--- config.mk ---
export PLATFORM = asap7
export DESIGN_NAME = datamover_cmd_scheduler
export DESIGN_NICKNAME = d
export VERILOG_FILES = /design/src/rtl/datamover_cmd_scheduler.sv
export SDC_FILE = /design/constraint.sdc
export NUM_CORES = 1
export LEC_CHECK = 0
export CAP_MARGIN = 20
export CORE_UTILIZATION = 45
export CORNER = TC
export CTS_CLUSTER_SIZE = 10
export DETAILED_ROUTE_END_ITERATION = 16
export DONT_BUFFER_PORTS = 1
export GPL_TIMING_DRIVEN = 0
export PLACE_DENSITY = 0.7
export REMOVE_ABC_BUFFERS = 1
export SYNTH_ARGS = -nofsm -noshare
export SYNTH_HDL_FRONTEND = slang
export SYNTH_SLANG_ARGS = --single-unit
--- constraint.sdc ---
# times in ps, capacitances in fF
create_clock -name clk -period 1630 [get_ports clk]
set_input_delay 244.5 -clock clk [delete_from_list [all_inputs] [get_ports clk]]
set_output_delay 244.5 -clock clk [all_outputs]
set_load 2 [all_outputs]
--- src/rtl/datamover_cmd_scheduler.sv ---
// datamover_cmd_scheduler
//   Round-robin sharing of one AXI DataMover command/status channel pair among
//   NUM_REQ requesters. Builds the 72-bit command with tag = requester index,
//   caps commands in flight, and routes returned statuses back by tag.
//
//   state    | meaning
//   ---------+----------------------------------------------------------
//   ST_IDLE  | command register empty; may grant one requester per cycle
//   ST_ISSUE | command register loaded; TVALID high until TREADY
module datamover_cmd_scheduler #(
   parameter int NUM_REQ         = 4,
   parameter int REQ_IDX_W       = 2,
   parameter int MAX_OUTSTANDING = 8,
   parameter int CMD_W           = 72,
   parameter int STS_W           = 8
) (
   input  logic                    clk,
   input  logic                    rstn,
   input  logic [NUM_REQ-1:0]      req_valid,
   output logic [NUM_REQ-1:0]      req_ready,
   input  logic [NUM_REQ*32-1:0]   req_addr,
   input  logic [NUM_REQ*23-1:0]   req_size,
   output logic                    M_AXIS_CMD_TVALID,
   input  logic                    M_AXIS_CMD_TREADY,
   output logic [CMD_W-1:0]        M_AXIS_CMD_TDATA,
   input  logic                    S_AXIS_STS_TVALID,
   output logic                    S_AXIS_STS_TREADY,
   input  logic [STS_W-1:0]        S_AXIS_STS_TDATA,
   output logic [NUM_REQ-1:0]      sts_valid,
   input  logic [NUM_REQ-1:0]      sts_ready,
   output logic [STS_W-1:0]        sts_data,
   output logic [3:0]              outstanding,
   output logic [7:0]              err_count
);

   typedef enum logic {
      ST_IDLE  = 1'b0,
      ST_ISSUE = 1'b1
   } state_t;

   localparam logic [REQ_IDX_W-1:0] LAST_IDX = REQ_IDX_W'(NUM_REQ - 1);
   localparam logic [3:0]           MAX_OUT  = 4'(MAX_OUTSTANDING);
   localparam logic [4:0]           NUM_TAGS = 5'(NUM_REQ);

   state_t                 state_q, state_d;
   logic [REQ_IDX_W-1:0]   rr_ptr_q, rr_ptr_d;
   logic [CMD_W-1:0]       cmd_q, cmd_d;
   logic [3:0]             outstanding_q, outstanding_d;
   logic [7:0]             err_q, err_d;

   logic                   grant_found;
   logic [REQ_IDX_W-1:0]   grant_idx;
   logic [REQ_IDX_W-1:0]   scan_idx;
   logic                   grant;
   logic [31:0]            sel_addr;
   logic [22:0]            sel_size;

   logic [3:0]             sts_tag;
   logic                   sts_tag_ok;
   logic [REQ_IDX_W-1:0]   sts_idx;
   logic                   sts_tready;
   logic                   sts_hs;
   logic                   bad_sts;

   logic                   cmd_hs;
   logic                   zero_drop;

   // Round-robin search: first valid requester at or after rr_ptr, wrapping.
   always_comb begin
      grant_found = 1'b0;
      grant_idx   = '0;
      scan_idx    = '0;
      for (int i = 0; i < NUM_REQ; i++) begin
         scan_idx = REQ_IDX_W'((int'(rr_ptr_q) + i) % NUM_REQ);
         if (!grant_found && req_valid[scan_idx]) begin
            grant_found = 1'b1;
            grant_idx   = scan_idx;
         end
      end
   end

   // Mux the winner's job fields out of the flattened request buses.
   always_comb begin
      sel_addr = '0;
      sel_size = '0;
      for (int k = 0; k < NUM_REQ; k++) begin
         if (REQ_IDX_W'(k) == grant_idx) begin
            sel_addr = req_addr[k*32 +: 32];
            sel_size = req_size[k*23 +: 23];
         end
      end
   end

   // A grant needs an empty command register and a free in-flight slot.
   always_comb begin
      grant     = (state_q == ST_IDLE) && (outstanding_q < MAX_OUT) && grant_found;
      req_ready = '0;
      if (grant) begin
         req_ready[grant_idx] = 1'b1;
      end
   end

   // Status routing by tag; unknown tags are swallowed and counted as errors.
   always_comb begin
      sts_tag    = S_AXIS_STS_TDATA[3:0];
      sts_tag_ok = ({1'b0, sts_tag} < NUM_TAGS);
      sts_idx    = sts_tag[REQ_IDX_W-1:0];
      sts_valid  = '0;
      sts_tready = 1'b1;
      if (sts_tag_ok) begin
         sts_valid[sts_idx] = S_AXIS_STS_TVALID;
         sts_tready         = sts_ready[sts_idx];
      end
      sts_hs  = S_AXIS_STS_TVALID && sts_tready;
      bad_sts = sts_hs && !sts_tag_ok;
   end

   // Next-state and command-register logic for the issue FSM.
   always_comb begin
      state_d   = state_q;
      rr_ptr_d  = rr_ptr_q;
      cmd_d     = cmd_q;
      zero_drop = 1'b0;
      cmd_hs    = 1'b0;
      case (state_q)
         ST_IDLE: begin
            if (grant) begin
               rr_ptr_d = (grant_idx == LAST_IDX) ? '0 : grant_idx + 1'b1;
               if (sel_size == '0) begin
                  zero_drop = 1'b1;
               end else begin
                  cmd_d   = CMD_W'({4'h0, 4'(grant_idx), sel_addr,
                                    1'b0, 1'b1, 6'h00, 1'b0, sel_size});
                  state_d = ST_ISSUE;
               end
            end
         end
         ST_ISSUE: begin
            if (M_AXIS_CMD_TREADY) begin
               cmd_hs  = 1'b1;
               state_d = ST_IDLE;
            end
         end
         default: state_d = ST_IDLE;
      endcase
   end

   // In-flight count: up on command handshake, down on any status handshake,
   // floored at zero so statuses left over from before a reset cannot wrap it.
   always_comb begin
      outstanding_d = outstanding_q;
      if (cmd_hs && !sts_hs) begin
         outstanding_d = outstanding_q + 4'd1;
      end else if (sts_hs && !cmd_hs && (outstanding_q != 4'd0)) begin
         outstanding_d = outstanding_q - 4'd1;
      end
   end

   // Error counter; a zero-size drop and a bad-tag status can land together.
   always_comb begin
      logic [8:0] err_sum;
      err_sum = {1'b0, err_q} + 9'(zero_drop) + 9'(bad_sts);
      err_d   = (err_sum > 9'd255) ? 8'hFF : err_sum[7:0];
   end

   // State and datapath registers with synchronous active-low reset.
   always_ff @(posedge clk) begin
      if (!rstn) begin
         state_q       <= ST_IDLE;
         rr_ptr_q      <= '0;
         cmd_q         <= '0;
         outstanding_q <= '0;
         err_q         <= '0;
      end else begin
         state_q       <= state_d;
         rr_ptr_q      <= rr_ptr_d;
         cmd_q         <= cmd_d;
         outstanding_q <= outstanding_d;
         err_q         <= err_d;
      end
   end

   assign M_AXIS_CMD_TVALID = (state_q == ST_ISSUE);
   assign M_AXIS_CMD_TDATA  = cmd_q;
   assign S_AXIS_STS_TREADY = sts_tready;
   assign sts_data          = S_AXIS_STS_TDATA;
   assign outstanding       = outstanding_q;
   assign err_count         = err_q;

endmodule

; ---- Word-level counts from Yosys, hierarchy flattened
; Index checks and enable logic that the tools add are counted.
; W data, S select, Z words.
[word_totals]
reg_bits = 73
in_bits = 240
out_inout_bits = 102
elab_cells = 101
[classes]
add_sub_neg = 8
magnitude_cmp = 11
eq_ne = 4
mux = 46
n_bitwise = 3
n_reduce_logical = 24
[ops]
columns = cell, count
row1 = $mux W32, 4
row2 = $mux W23, 4
row3 = $logic_not A23 Y1, 1
row4 = $mux W1, 20
row5 = $lt A2 B3 Y1 const B, 6
row6 = $mux W4, 4
row7 = $logic_and A1 B1 Y1, 12
row8 = $bmux W1 S2, 5
row9 = $mux W2, 5
row10 = $add A8 B1 Y9, 1
row11 = $add A9 B1 Y9, 1
row12 = $gt A9 B8 Y1 const B, 1
row13 = $mux W8, 1
row14 = $logic_not A1 Y1, 6
row15 = $add A2 B1 Y2 const B, 2
row16 = $add A2 B2 Y2 const B, 2
row17 = $add A4 B1 Y4 const B, 1
row18 = $and A4 B4 Y4, 1
row19 = $demux W1 S2, 2
row20 = $eq A2 B2 Y1 const A, 2
row21 = $ge A2 B1 Y1 const B, 2
row22 = $lt A4 B3 Y1 const B, 1
row23 = $lt A4 B4 Y1 const B, 1
row24 = $reduce_bool A4 Y1, 1
row25 = other kinds (9), 10

; ---- Depth between registers and ports, before layout
; Gate-level depths: netlist of run 1.
[logic_depth]
ltp_word = 25
mapped_depth = 20
mapped_depth_nobuf = 15

; ---- Least setup slack after synthesis of run 1
; No wires, ideal clock.
[synth_path]
path_kind = input to register
start = input port req_valid[1]
end = register err_q[2] (netlist: err_count[2])
setup_time_ps = 17.3
arrival_ps = 783.6
required_time_ps = 1612.7
path_slack_ps = 829.1
cell_stages = 18
n_path_buf = 3
path_cell_list = INVx1 > OA211x2 > BUFx2 > BUFx2 > OA211x2 > OA21x2 > OR4x1 > OR4x1 > OR3x1 > BUFx3 > NOR2x1 > FAx1 > OR3x1 > OR3x1 > OR3x1 > NOR2x1 > AO21x1 > AND2x2
[synth_via]
elab_chain_cells = 25
word_cells_on_any_way = 39
classes_between = 2 x add/sub / 1 x order compare / 3 x eq/ne / 24 x mux / 9 x reduce/logical
[synth_lines]
columns = element, line
row1 = from (decl), 19  ; input logic [NUM_REQ-1:0] req_valid,
row2 = $bmux W1 S2, 75  ; if (!grant_found && req_valid[scan_idx]) begin
row3 = $mux W1 (not written as such), 75
row4 = $mux W1, 75
row5 = $logic_not A1 Y1, 75
row6 = $logic_and A1 B1 Y1, 75
row7 = $mux W1, 75
row8 = $logic_not A1 Y1, 75
row9 = $logic_and A1 B1 Y1, 75
row10 = [... 9 more ...], --
row11 = $logic_not A23 Y1, 129  ; if (sel_size == '0) begin
row12 = $mux W1, 129
row13 = $mux W1 (*), 127  ; if (grant) begin
row14 = $mux W1 (*), 125  ; case (state_q)
row15 = $add A8 B1 Y9 (*), 162  ; err_sum = {1'b0, err_q} + 9'(zero_drop) + 9'(bad_sts);
row16 = $add A9 B1 Y9 (*), 162
row17 = $gt A9 B8 Y1, 163  ; err_d = (err_sum > 9'd255) ? 8'hFF : err_sum[7:0];
row18 = $mux W8 (*), 163
row19 = to (signal assigned), 179  ; err_q <= err_d;
row20 = to (decl), 49  ; logic [7:0] err_q, err_d;
; Mark *: on every way between the ends. The rest lies on a longest branch, timed or not. The select of a mux whose other input is x is not followed.
; A chain may end at the register's enable or synchronous reset.

; ---- Worst setup path in the final report of run 1
[layout_path]
start = input port req_valid[3]
end = register err_q[2] (netlist: err_count[2])
; Same word-level chain as after synthesis.

==> impl_metrics.env, run 1 <==
export IMPL_crit_fanout=35
export IMPL_cts_buffer_depth=2
export IMPL_worstPathArrival_ps=1073
export IMPL_final_common_cell="AND2x2"
export IMPL_grt_max_degree=113
export IMPL_holdPathStages=1
export IMPL_route_m3_wl_um=1373
export IMPL_fp_dieH_um=17.88
export IMPL_finalNonFillerCells=1037
export IMPL_drive_above_1_share_pct=44.30
export IMPL_synth_distinct_cells=35
export IMPL_status="completed"
export IMPL_fin_nets=1160
export IMPL_place_inst=1022
export IMPL_area_growth_synth_to_final_pct=0.8094
export IMPL_gp_congestion=0.5504
export IMPL_worst_slew_pin_slew_ps=290.6
export IMPL_leakagePower_nw=99.17
export IMPL_skew_ps=4.485
export IMPL_drv_slew=0
export IMPL_core_um2=247.8
export IMPL_clock_latency_ps=66
export IMPL_cts_sinks=73
export IMPL_cts_max_level=3
export IMPL_final_cell_mix="AND2x2, OA21x2, INVx1"
export IMPL_viasPerCell=9.111
export IMPL_rsz0062_at_grt="no"
export IMPL_antenna_cells=0
export IMPL_numCtsBuffers=9
export IMPL_post_synth_cell_area_avg_um2=0.1138
export IMPL_path_clk_slew_ps=27
export IMPL_finish_utilization_pct=46.15
export IMPL_slew_limit_headroom_pct=9.195
export IMPL_cts_setup_buffers=0
export IMPL_fin_crit_sh_pct=62.62
export IMPL_synth_cells=997
export IMPL_ant_nets=0
export IMPL_port_buffers=0
export IMPL_std_cell_rows=58
export IMPL_io_pins=342
export IMPL_crit_type="in2reg"
export IMPL_ir_drop_v=0.001004
export IMPL_cp_start_kind="primary input"
export IMPL_setup_tns_ps=0
export IMPL_setup_viol=0
export IMPL_yosysWarnings=1
export IMPL_dpl_hpwl_um=2219
export IMPL_timing_fmax_mhz=979.8
export IMPL_grt_overflow_total=0
export IMPL_min_period_ps=1021
export IMPL_synth_seq_cells=73
export IMPL_power_density_mw_per_mm2=3669
export IMPL_drt_iter0_markers=324
export IMPL_end_kind="flop"
export IMPL_worst_endpoint_required_ps=1683
export IMPL_hp_class="reg2reg"
export IMPL_grt_pass1_wl_um=4592
export IMPL_p_total_mw=0.4195
export IMPL_cts_tree="done"
export IMPL_synthesis_area_um2=113.4
export IMPL_grt_use_total_pct=10.98
export IMPL_cts_hold_buf=0
export IMPL_vias=9448
export IMPL_synthFlopType="DFFHQNx1"
export IMPL_start_util_pct=45.77
export IMPL_final_hold_viol_count=0
export IMPL_drt_pass1_iterations=4
export IMPL_wl_um=3091
export IMPL_die_area_um2=319.5
export IMPL_root_buffer="BUFx4"
export IMPL_synth_yosys_seq_area_share_pct=18.77
export IMPL_async_reset_ff_share_pct=0
export IMPL_max_cap_violations=0
export IMPL_wl_m4_um=391
export IMPL_first_global_vias=8717
export IMPL_avgRoutedWirePerCell_um=2.981
export IMPL_die_x_um=17.88
export IMPL_rr_worst_depth=17
export IMPL_drc=0
export IMPL_wirelength_m2_um=1102
export IMPL_post_cts_resized=0
==> logic make-up after synthesis <==
logic type               after synthesis  share of synthesized area (%)
AO/OA/AOI/OAI                        359                          39.21
XOR/XNOR                               7                         0.9898
adder cells (fa/ha/maj)                3                         0.5399
buffers and inverters                220                          12.53
flip-flops                            73                          18.77
other                                  1                        0.03857
AND/OR/NAND/NOR                      334                          27.92
==> layout make-up <==
type	instances	area, µm²
clock buffers	11	1.793
tie cells	14	0.6124
multi-input cells	703	77.90
inverters	89	3.893
fillers	1248	133.4
well taps	116	3.383
repair buffers	27	5.103
clock inverters	4	0.3645
flip-flops and latches	73	21.29
==> synth_stat cells (15+ instances only) <==
cell type    n  share of area, %
AND2x2     128               9.9
BUFx2      114               7.3
OA21x2      96               8.6
INVx1       89               3.4
OA211x2     79               8.1
DFFHQNx1    73                19
OR3x1       69               5.3
AO21x1      43               3.3
OA31x2      41               7.9
AND3x1      38               2.9
OAI21x1     37               3.8
AO32x1      35               3.6
AND5x1      34               3.5
AO221x1     21               2.7
AND4x1      15               1.3
==> final timing paths <==
kind	slack [ps]	endpoint	startpoint
worst max-delay path	609	err_count[2]	req_valid[3]
worst min-delay path	62	err_count[7]	err_count[7]
worst max register to register	705	err_count[2]	rr_ptr_q[1]
worst min register to register	62	err_count[7]	err_count[7]
==> critical path: stages <==
cell	delay [ps]
INVx1	16
AO221x2	88
BUFx16f	49
OR3x1	71
BUFx6f	40
AND3x1	26
OR3x1	32
OR5x1	132
OR3x1	87
NOR2x1	24
FAx1	34
OR3x1	46
OR3x1	37
OR3x1	38
NOR2x1	27
AO21x1	24
AND2x2	20
==> per-layer routing <==
metal | track usage, % | share of wire (%)
M4 | 4.638 | 13
M6 | 0.07743 | 0
M2 | 24.03 | 36
M5 | 4.656 | 7.2
M3 | 20.63 | 44
M7 | 0 | 0
==> flip-flops by register name (all words and copies together), names as in the netlist <==
| name | cells |
|---|---|
| M_AXIS_CMD_TDATA | 58 |
| outstanding | 4 |
| M_AXIS_CMD_TVALID | 1 |
| err_count | 8 |
| rr_ptr_q | 2 |
==> through the flow <==
stage | hold WS [ps] | area [µm²] | worst slack [ps]
global placement | 60.07 | 107.0 | 145.4
detailed placement | 61.24 | 112.2 | 552.5
finish | 61.84 | 114.3 | 609.3
floorplan | 57.26 | 103.7 | 335.9
CTS | 61.36 | 114.3 | 621.6
global route | 63.30 | 114.3 | 592.0
==> power by group <==
part	internal, mW	switching [mW]	total (mW)
sequential	0.0909	0.00779	0.0988
clock	0.0234	0.0221	0.0455
combinational	0.133	0.143	0.275
total	0.247	0.172	0.420
Note: power is estimated with default switching activity, not from simulation.
==> run 2: changes to the inputs <==
--- a/config.mk
+++ b/config.mk
@@ -12,7 +12,7 @@
 export DETAILED_ROUTE_END_ITERATION = 16
 export DONT_BUFFER_PORTS = 1
 export GPL_TIMING_DRIVEN = 0
-export PLACE_DENSITY = 0.7
+export PLACE_DENSITY = 0.72
 export REMOVE_ABC_BUFFERS = 1
 export SYNTH_ARGS = -nofsm -noshare
 export SYNTH_HDL_FRONTEND = slang
==> constraint.sdc (replaced) <==
# times in ps, capacitances in fF
create_clock -name clk -period 863 [get_ports clk]
set_input_delay 129.45 -clock clk [delete_from_list [all_inputs] [get_ports clk]]
set_output_delay 129.45 -clock clk [all_outputs]
set_load 2 [all_outputs]
==> run 2 against run 1 <==
  * Final cell count up 0.87%
  * Flip-flop and latch count is the same
  * Combinational power increased by 92%
  * Hold slack improved by 0.17 ps
  * Critical endpoint unchanged
  * Largest cell class unchanged
==> impl_metrics.env, run 2 (synthesis gave the netlist of run 1 again) <==
export IMPL_worst_slew_pin_slew_ps=285.5
export IMPL_dpl_hpwl_um=2236
export IMPL_place_inst=1022
export IMPL_gp_congestion=0.5533
export IMPL_ant_nets=0
export IMPL_fillers=1262
export IMPL_m4_usage_pct=5.612
export IMPL_path_clk_slew_ps=28
export IMPL_timing_fmax_mhz=1210
export IMPL_die_x_um=17.88
export IMPL_clock_latency_ps=67
export IMPL_drt_pass1_iterations=6
export IMPL_leakagePower_nw=99.88
export IMPL_final_cell_mix="AND2x2, OA21x2, INVx1"
export IMPL_vias=9638
export IMPL_cts_tree="done"
export IMPL_status="completed"
export IMPL_final_common_cell="AND2x2"
export IMPL_final_cell_area_um2=115.0
export IMPL_port_buffers=0
export IMPL_grt_use_total_pct=11.03
export IMPL_std_cell_rows=58
export IMPL_dpl_instance_area_um2=112.1
export IMPL_global_route_usage_m3_pct=21.60
export IMPL_finish_utilization_pct=46.42
export IMPL_max_cap_violations=0
export IMPL_grt_overflow_total=0
export IMPL_cts_max_level=3
export IMPL_rsz0062_at_grt="no"
export IMPL_drt_iter0_markers=306
export IMPL_fin_nets=1168
export IMPL_grt_m2_usage_pct=23.06
export IMPL_cts_buffer_depth=2
export IMPL_cts_hold_buf=0
export IMPL_end_kind="flop"
export IMPL_core_um2=247.8
export IMPL_crit_type="reg2reg"
export IMPL_fp_dieH_um=17.88
export IMPL_start_util_pct=45.77
export IMPL_min_period_ps=826.2
export IMPL_setup_viol=0
export IMPL_area_growth_synth_to_final_pct=1.414
export IMPL_final_hold_viol_count=0
export IMPL_root_buffer="BUFx4"
export IMPL_drive_above_1_share_pct=44.84
export IMPL_crit_fanout=18
export IMPL_grt_pass1_wl_um=4591
export IMPL_p_total_mw=0.7996
export IMPL_cp_start_kind="flop"
export IMPL_wl_um=3173
export IMPL_hp_class="reg2reg"
export IMPL_cts_sinks=73
export IMPL_largest_reg_flops=58
export IMPL_grt_max_degree=113
export IMPL_numCtsBuffers=9
export IMPL_io_pins=342
export IMPL_grt_busiest_layer="M2"
export IMPL_crit_top_cell="OR3x1"
export IMPL_die_area_um2=319.5
export IMPL_ir_drop_v=0.002327
export IMPL_multiInputGateArea_um2=78.16
export IMPL_drc=0
export IMPL_regArea_um2=21.29
export IMPL_first_global_vias=8664
export IMPL_slew_limit_headroom_pct=10.77
export IMPL_skew_ps=4.970
export IMPL_critPathSlowestCell="OR5x2"
export IMPL_worst_endpoint_required_ps=921
export IMPL_path_cells="INVx1 -> AND4x1 -> BUFx6f -> BUFx10 -> OR3x1 -> BUFx6f -> AND3x1 -> OR3x1 -> OR5x2 -> OR3x1 -> NOR2x1 -> FAx1 -> OR3x1 -> OR3x1 -> OR3x1 -> NOR2x1 -> AO21x1 -> AND2x2"
export IMPL_drv_slew=0
export IMPL_power_density_mw_per_mm2=6952
export IMPL_avgRoutedWirePerCell_um=3.033
export IMPL_antenna_cells=0
export IMPL_finalNonFillerCells=1046
export IMPL_viasPerCell=9.214
export IMPL_worstPathArrival_ps=884
export IMPL_fin_crit_sh_pct=95.73
export IMPL_critPathMaxStageDelay_ps=87
==> run 2: cell type report <==
| type | instances | area share [%] |
|---|---|---|
| clock inverter | 4 | 0.3042 |
| sequential | 73 | 18.51 |
| timing repair buffer | 33 | 4.842 |
| inverter | 89 | 3.384 |
| tap | 116 | 2.941 |
| tie | 14 | 0.5324 |
| clock buffer | 12 | 1.534 |
| multi-input combinational | 705 | 67.96 |
==> run 2: metrics by stage <==
stage | TNS (ps) | setup slack, ps | hold WS [ps]
after floorplan | -7098 | -316.0 | 57.26
after global placement | -19782 | -517.3 | 60.00
after detailed placement | -582.1 | -91.00 | 61.37
after CTS | 0 | 5.018 | 61.85
after global routing | 0 | 12.46 | 63.83
final | 0 | 36.83 | 62.01
==> run 2: final timing paths <==
path                         from                    to  slack [ps]  depth (start not counted)
min          M_AXIS_CMD_TDATA[15]  M_AXIS_CMD_TDATA[15]          62                          1
max                   rr_ptr_q[1]          err_count[2]          37                         18
min reg2reg  M_AXIS_CMD_TDATA[15]  M_AXIS_CMD_TDATA[15]          62                          1
max reg2reg           rr_ptr_q[1]          err_count[2]          37                         18
==> run 2: worst max-delay path: cells and delay by family (launching register included) <==
kind | cells | cell delay [ps]
fa+ha+maj | 1 | 35
flops | 1 | 81
simple gates | 12 | 523
buf+inv | 4 | 130
compound gates | 1 | 23
==> run 2: routing by layer <==
layer  wire, µm  share of wire [%]
M7            0                  0
M4          497                 16
M6            1              0.032
M2         1075                 34
M3         1420                 45
M5          178                5.6
==> run 2: what timing repair did <==
| item | 4_1_cts | 5_1_grt |
|---|---|---|
| gates resized for setup | 2 | 0 |
| pin swaps | 0 | 2 |
| setup buffers | 0 | 6 |
| gates cloned | 0 | 2 |
| endpoints found under the setup margin | 7 | 6 |
==> run 2: power breakdown <==
| group | total [mW] | leakage [nW] | switching [mW] | internal, mW |
|---|---|---|---|---|
| clock network | 0.0838 | 2.81 | 0.0415 | 0.0423 |
| logic | 0.529 | 80.5 | 0.276 | 0.253 |
| registers | 0.187 | 16.5 | 0.0150 | 0.172 |
==> run 3: changes to the inputs <==
--- a/config.mk
+++ b/config.mk
@@ -8,12 +8,13 @@
 export CAP_MARGIN = 20
 export CORE_UTILIZATION = 45
 export CORNER = TC
+export CTS_BUF_LIST = BUFx2_ASAP7_75t_R BUFx4_ASAP7_75t_R BUFx8_ASAP7_75t_R
 export CTS_CLUSTER_SIZE = 10
 export DETAILED_ROUTE_END_ITERATION = 16
 export DONT_BUFFER_PORTS = 1
 export GPL_TIMING_DRIVEN = 0
-export PLACE_DENSITY = 0.72
 export REMOVE_ABC_BUFFERS = 1
+export SETUP_SLACK_MARGIN = 30.0
 export SYNTH_ARGS = -nofsm -noshare
 export SYNTH_HDL_FRONTEND = slang
 export SYNTH_SLANG_ARGS = --single-unit
==> run 3 against run 2 <==
  * Sequential power about the same
  * Critical path depth is 1 higher
  * Setup slack improved by 23 ps
  * Non-clock buffer count down 2
==> impl_metrics.env, run 3 (synthesis gave the netlist of run 1 again) <==
export IMPL_final_cell_area_um2=114.1
export IMPL_cts_tree="done"
export IMPL_crit_type="reg2reg"
export IMPL_final_common_cell="AND2x2"
export IMPL_cts_sinks=73
export IMPL_grt_pass1_wl_um=4714
export IMPL_std_cell_rows=58
export IMPL_power_density_mw_per_mm2=6810
export IMPL_io_pins=342
export IMPL_worst_endpoint_required_ps=919
export IMPL_finish_utilization_pct=46.05
export IMPL_clock_latency_ps=65
export IMPL_setup_viol=0
export IMPL_cts_buffer_depth=2
export IMPL_hp_class="reg2reg"
export IMPL_wirelength_m2_um=1191
export IMPL_drc=0
export IMPL_start_util_pct=45.77
export IMPL_path_cells="INVx1 -> AND4x1 -> BUFx10 -> BUFx6f -> BUFx6f -> OR3x1 -> BUFx6f -> AND3x1 -> OR3x1 -> OR5x2 -> OR3x2 -> NOR2x1 -> FAx1 -> OR3x1 -> OR3x1 -> OR3x1 -> NOR2x1 -> AO21x1 -> AND2x2"
export IMPL_die_area_um2=319.5
export IMPL_avgRoutedWirePerCell_um=3.058
export IMPL_root_buffer="BUFx4"
export IMPL_vias=9420
export IMPL_fin_crit_sh_pct=93.09
export IMPL_hold_slack_ps=58.93
export IMPL_p_total_mw=0.7770
export IMPL_end_kind="flop"
export IMPL_route_m3_wl_um=1368
export IMPL_drv_slew=0
export IMPL_worstPathArrival_ps=859
export IMPL_die_x_um=17.88
export IMPL_dpl_hpwl_um=2205
export IMPL_crit_fanout=14
export IMPL_dp_slack_ps=-105.1
export IMPL_final_cell_mix="AND2x2, OA21x2, INVx1"
export IMPL_dpl_instance_area_um2=112.1
export IMPL_grt_max_degree=113
export IMPL_timing_rr_start="rr_ptr_q[1]"
export IMPL_max_cap_violations=0
export IMPL_grt_use_total_pct=11.43
export IMPL_drive_above_1_share_pct=44.77
export IMPL_layout_setup_ws_ps=59.61
export IMPL_timing_fmax_mhz=1245
export IMPL_place_inst=1023
export IMPL_min_period_ps=803.4
export IMPL_rr_worst_depth=19
export IMPL_antenna_cells=0
export IMPL_fin_nets=1166
export IMPL_first_global_vias=8615
export IMPL_core_um2=247.8
export IMPL_largest_reg_flops=58
export IMPL_ir_drop_v=0.002273
export IMPL_rsz0062_at_grt="no"
export IMPL_worst_r2r_setup_slack_ps=60
export IMPL_rr_endpoint="err_count[2]"
export IMPL_viasPerCell=9.032
export IMPL_path_clk_slew_ps=27
export IMPL_fillers=1284
export IMPL_finalNonFillerCells=1043
export IMPL_wl_um=3190
export IMPL_area_growth_synth_to_final_pct=0.6040
export IMPL_leakagePower_nw=98.48
export IMPL_numCtsBuffers=9
export IMPL_drt_pass1_iterations=4
export IMPL_critPathMaxStageDelay_ps=80
export IMPL_ant_nets=0
export IMPL_gp_congestion=0.5466
export IMPL_cts_max_level=3
export IMPL_hp_start="err_count[7]"
export IMPL_critical_path_endpoint="err_count[2]"
export IMPL_crit_top_cell="OR3x1"
export IMPL_critPathLaunch="rr_ptr_q[1]"
export IMPL_wl_m4_um=426
export IMPL_skew_ps=4.043
export IMPL_status="completed"
export IMPL_cts_hold_buf=0
export IMPL_worst_slew_pin_slew_ps=287.6
export IMPL_final_hold_viol_count=0
export IMPL_port_buffers=0
export IMPL_drt_iter0_markers=291
export IMPL_grt_overflow_total=0
export IMPL_slew_limit_headroom_pct=10.13
export IMPL_cp_start_kind="flop"
export IMPL_setup_tns_ps=0
export IMPL_critPathSlowestCell="DFFHQNx1"
export IMPL_fp_dieH_um=17.88
## run 3: layout make-up
| cell class | count | area [µm²] | area share (%) |
|---|---|---|---|
| timing repair buffer | 31 | 5.278 | 4.626 |
| clock inverter | 5 | 0.3791 | 0.3322 |
| tie | 14 | 0.6124 | 0.5367 |
| clock buffer | 10 | 1.094 | 0.9583 |
| inverter | 89 | 3.893 | 3.412 |
| sequential | 73 | 21.29 | 18.66 |
| tap | 116 | 3.383 | 2.964 |
| multi-input combinational | 705 | 78.18 | 68.52 |
## run 3: metal layers
| metal | up-vias | track usage [%] | share of wire (%) |
|---|---|---|---|
| M2 | 4955 | 26.01 | 37 |
| M3 | 743 | 20.60 | 43 |
| M7 | - | 0 | 0 |
| M5 | 8 | 4.291 | 6.3 |
| M4 | 208 | 5.418 | 13 |
| M1 | 3506 | - | - |
| M6 | 0 | 0.09679 | 0.031 |
## run 3: worst min path at each step
stage	end	slack (ps)	cells after the start
after floorplan	err_count[7]	57	1
after global placement	err_count[7]	59	1
after detailed placement	err_count[7]	59	1
after CTS	err_count[7]	59	1
after global routing	err_count[7]	61	1
final	err_count[7]	59	1
## run 3: report_power, final
group	leakage, nW	internal, mW	switching [mW]
Sequential	16.5	0.172	0.0146
Combinational	80.2	0.251	0.274
Clock	1.72	0.0251	0.0397
## run 3: what timing repair did
action                                  CTS  global route
endpoints found under the hold margin     0             0
pin swaps                                 2             1
setup buffers                             1             2
cloned                                    2             0
resized for setup                         3             0
endpoints found under the setup margin    8             6
## run 3: critical path: cells and delay by family (launching register included)
family | cells | cell delay (ps)
and+or+nand+nor | 12 | 478
AOI/OAI and AO/OA | 1 | 23
DFF | 1 | 80
adders and majority gates | 1 | 34
buffers and inverters | 5 | 165
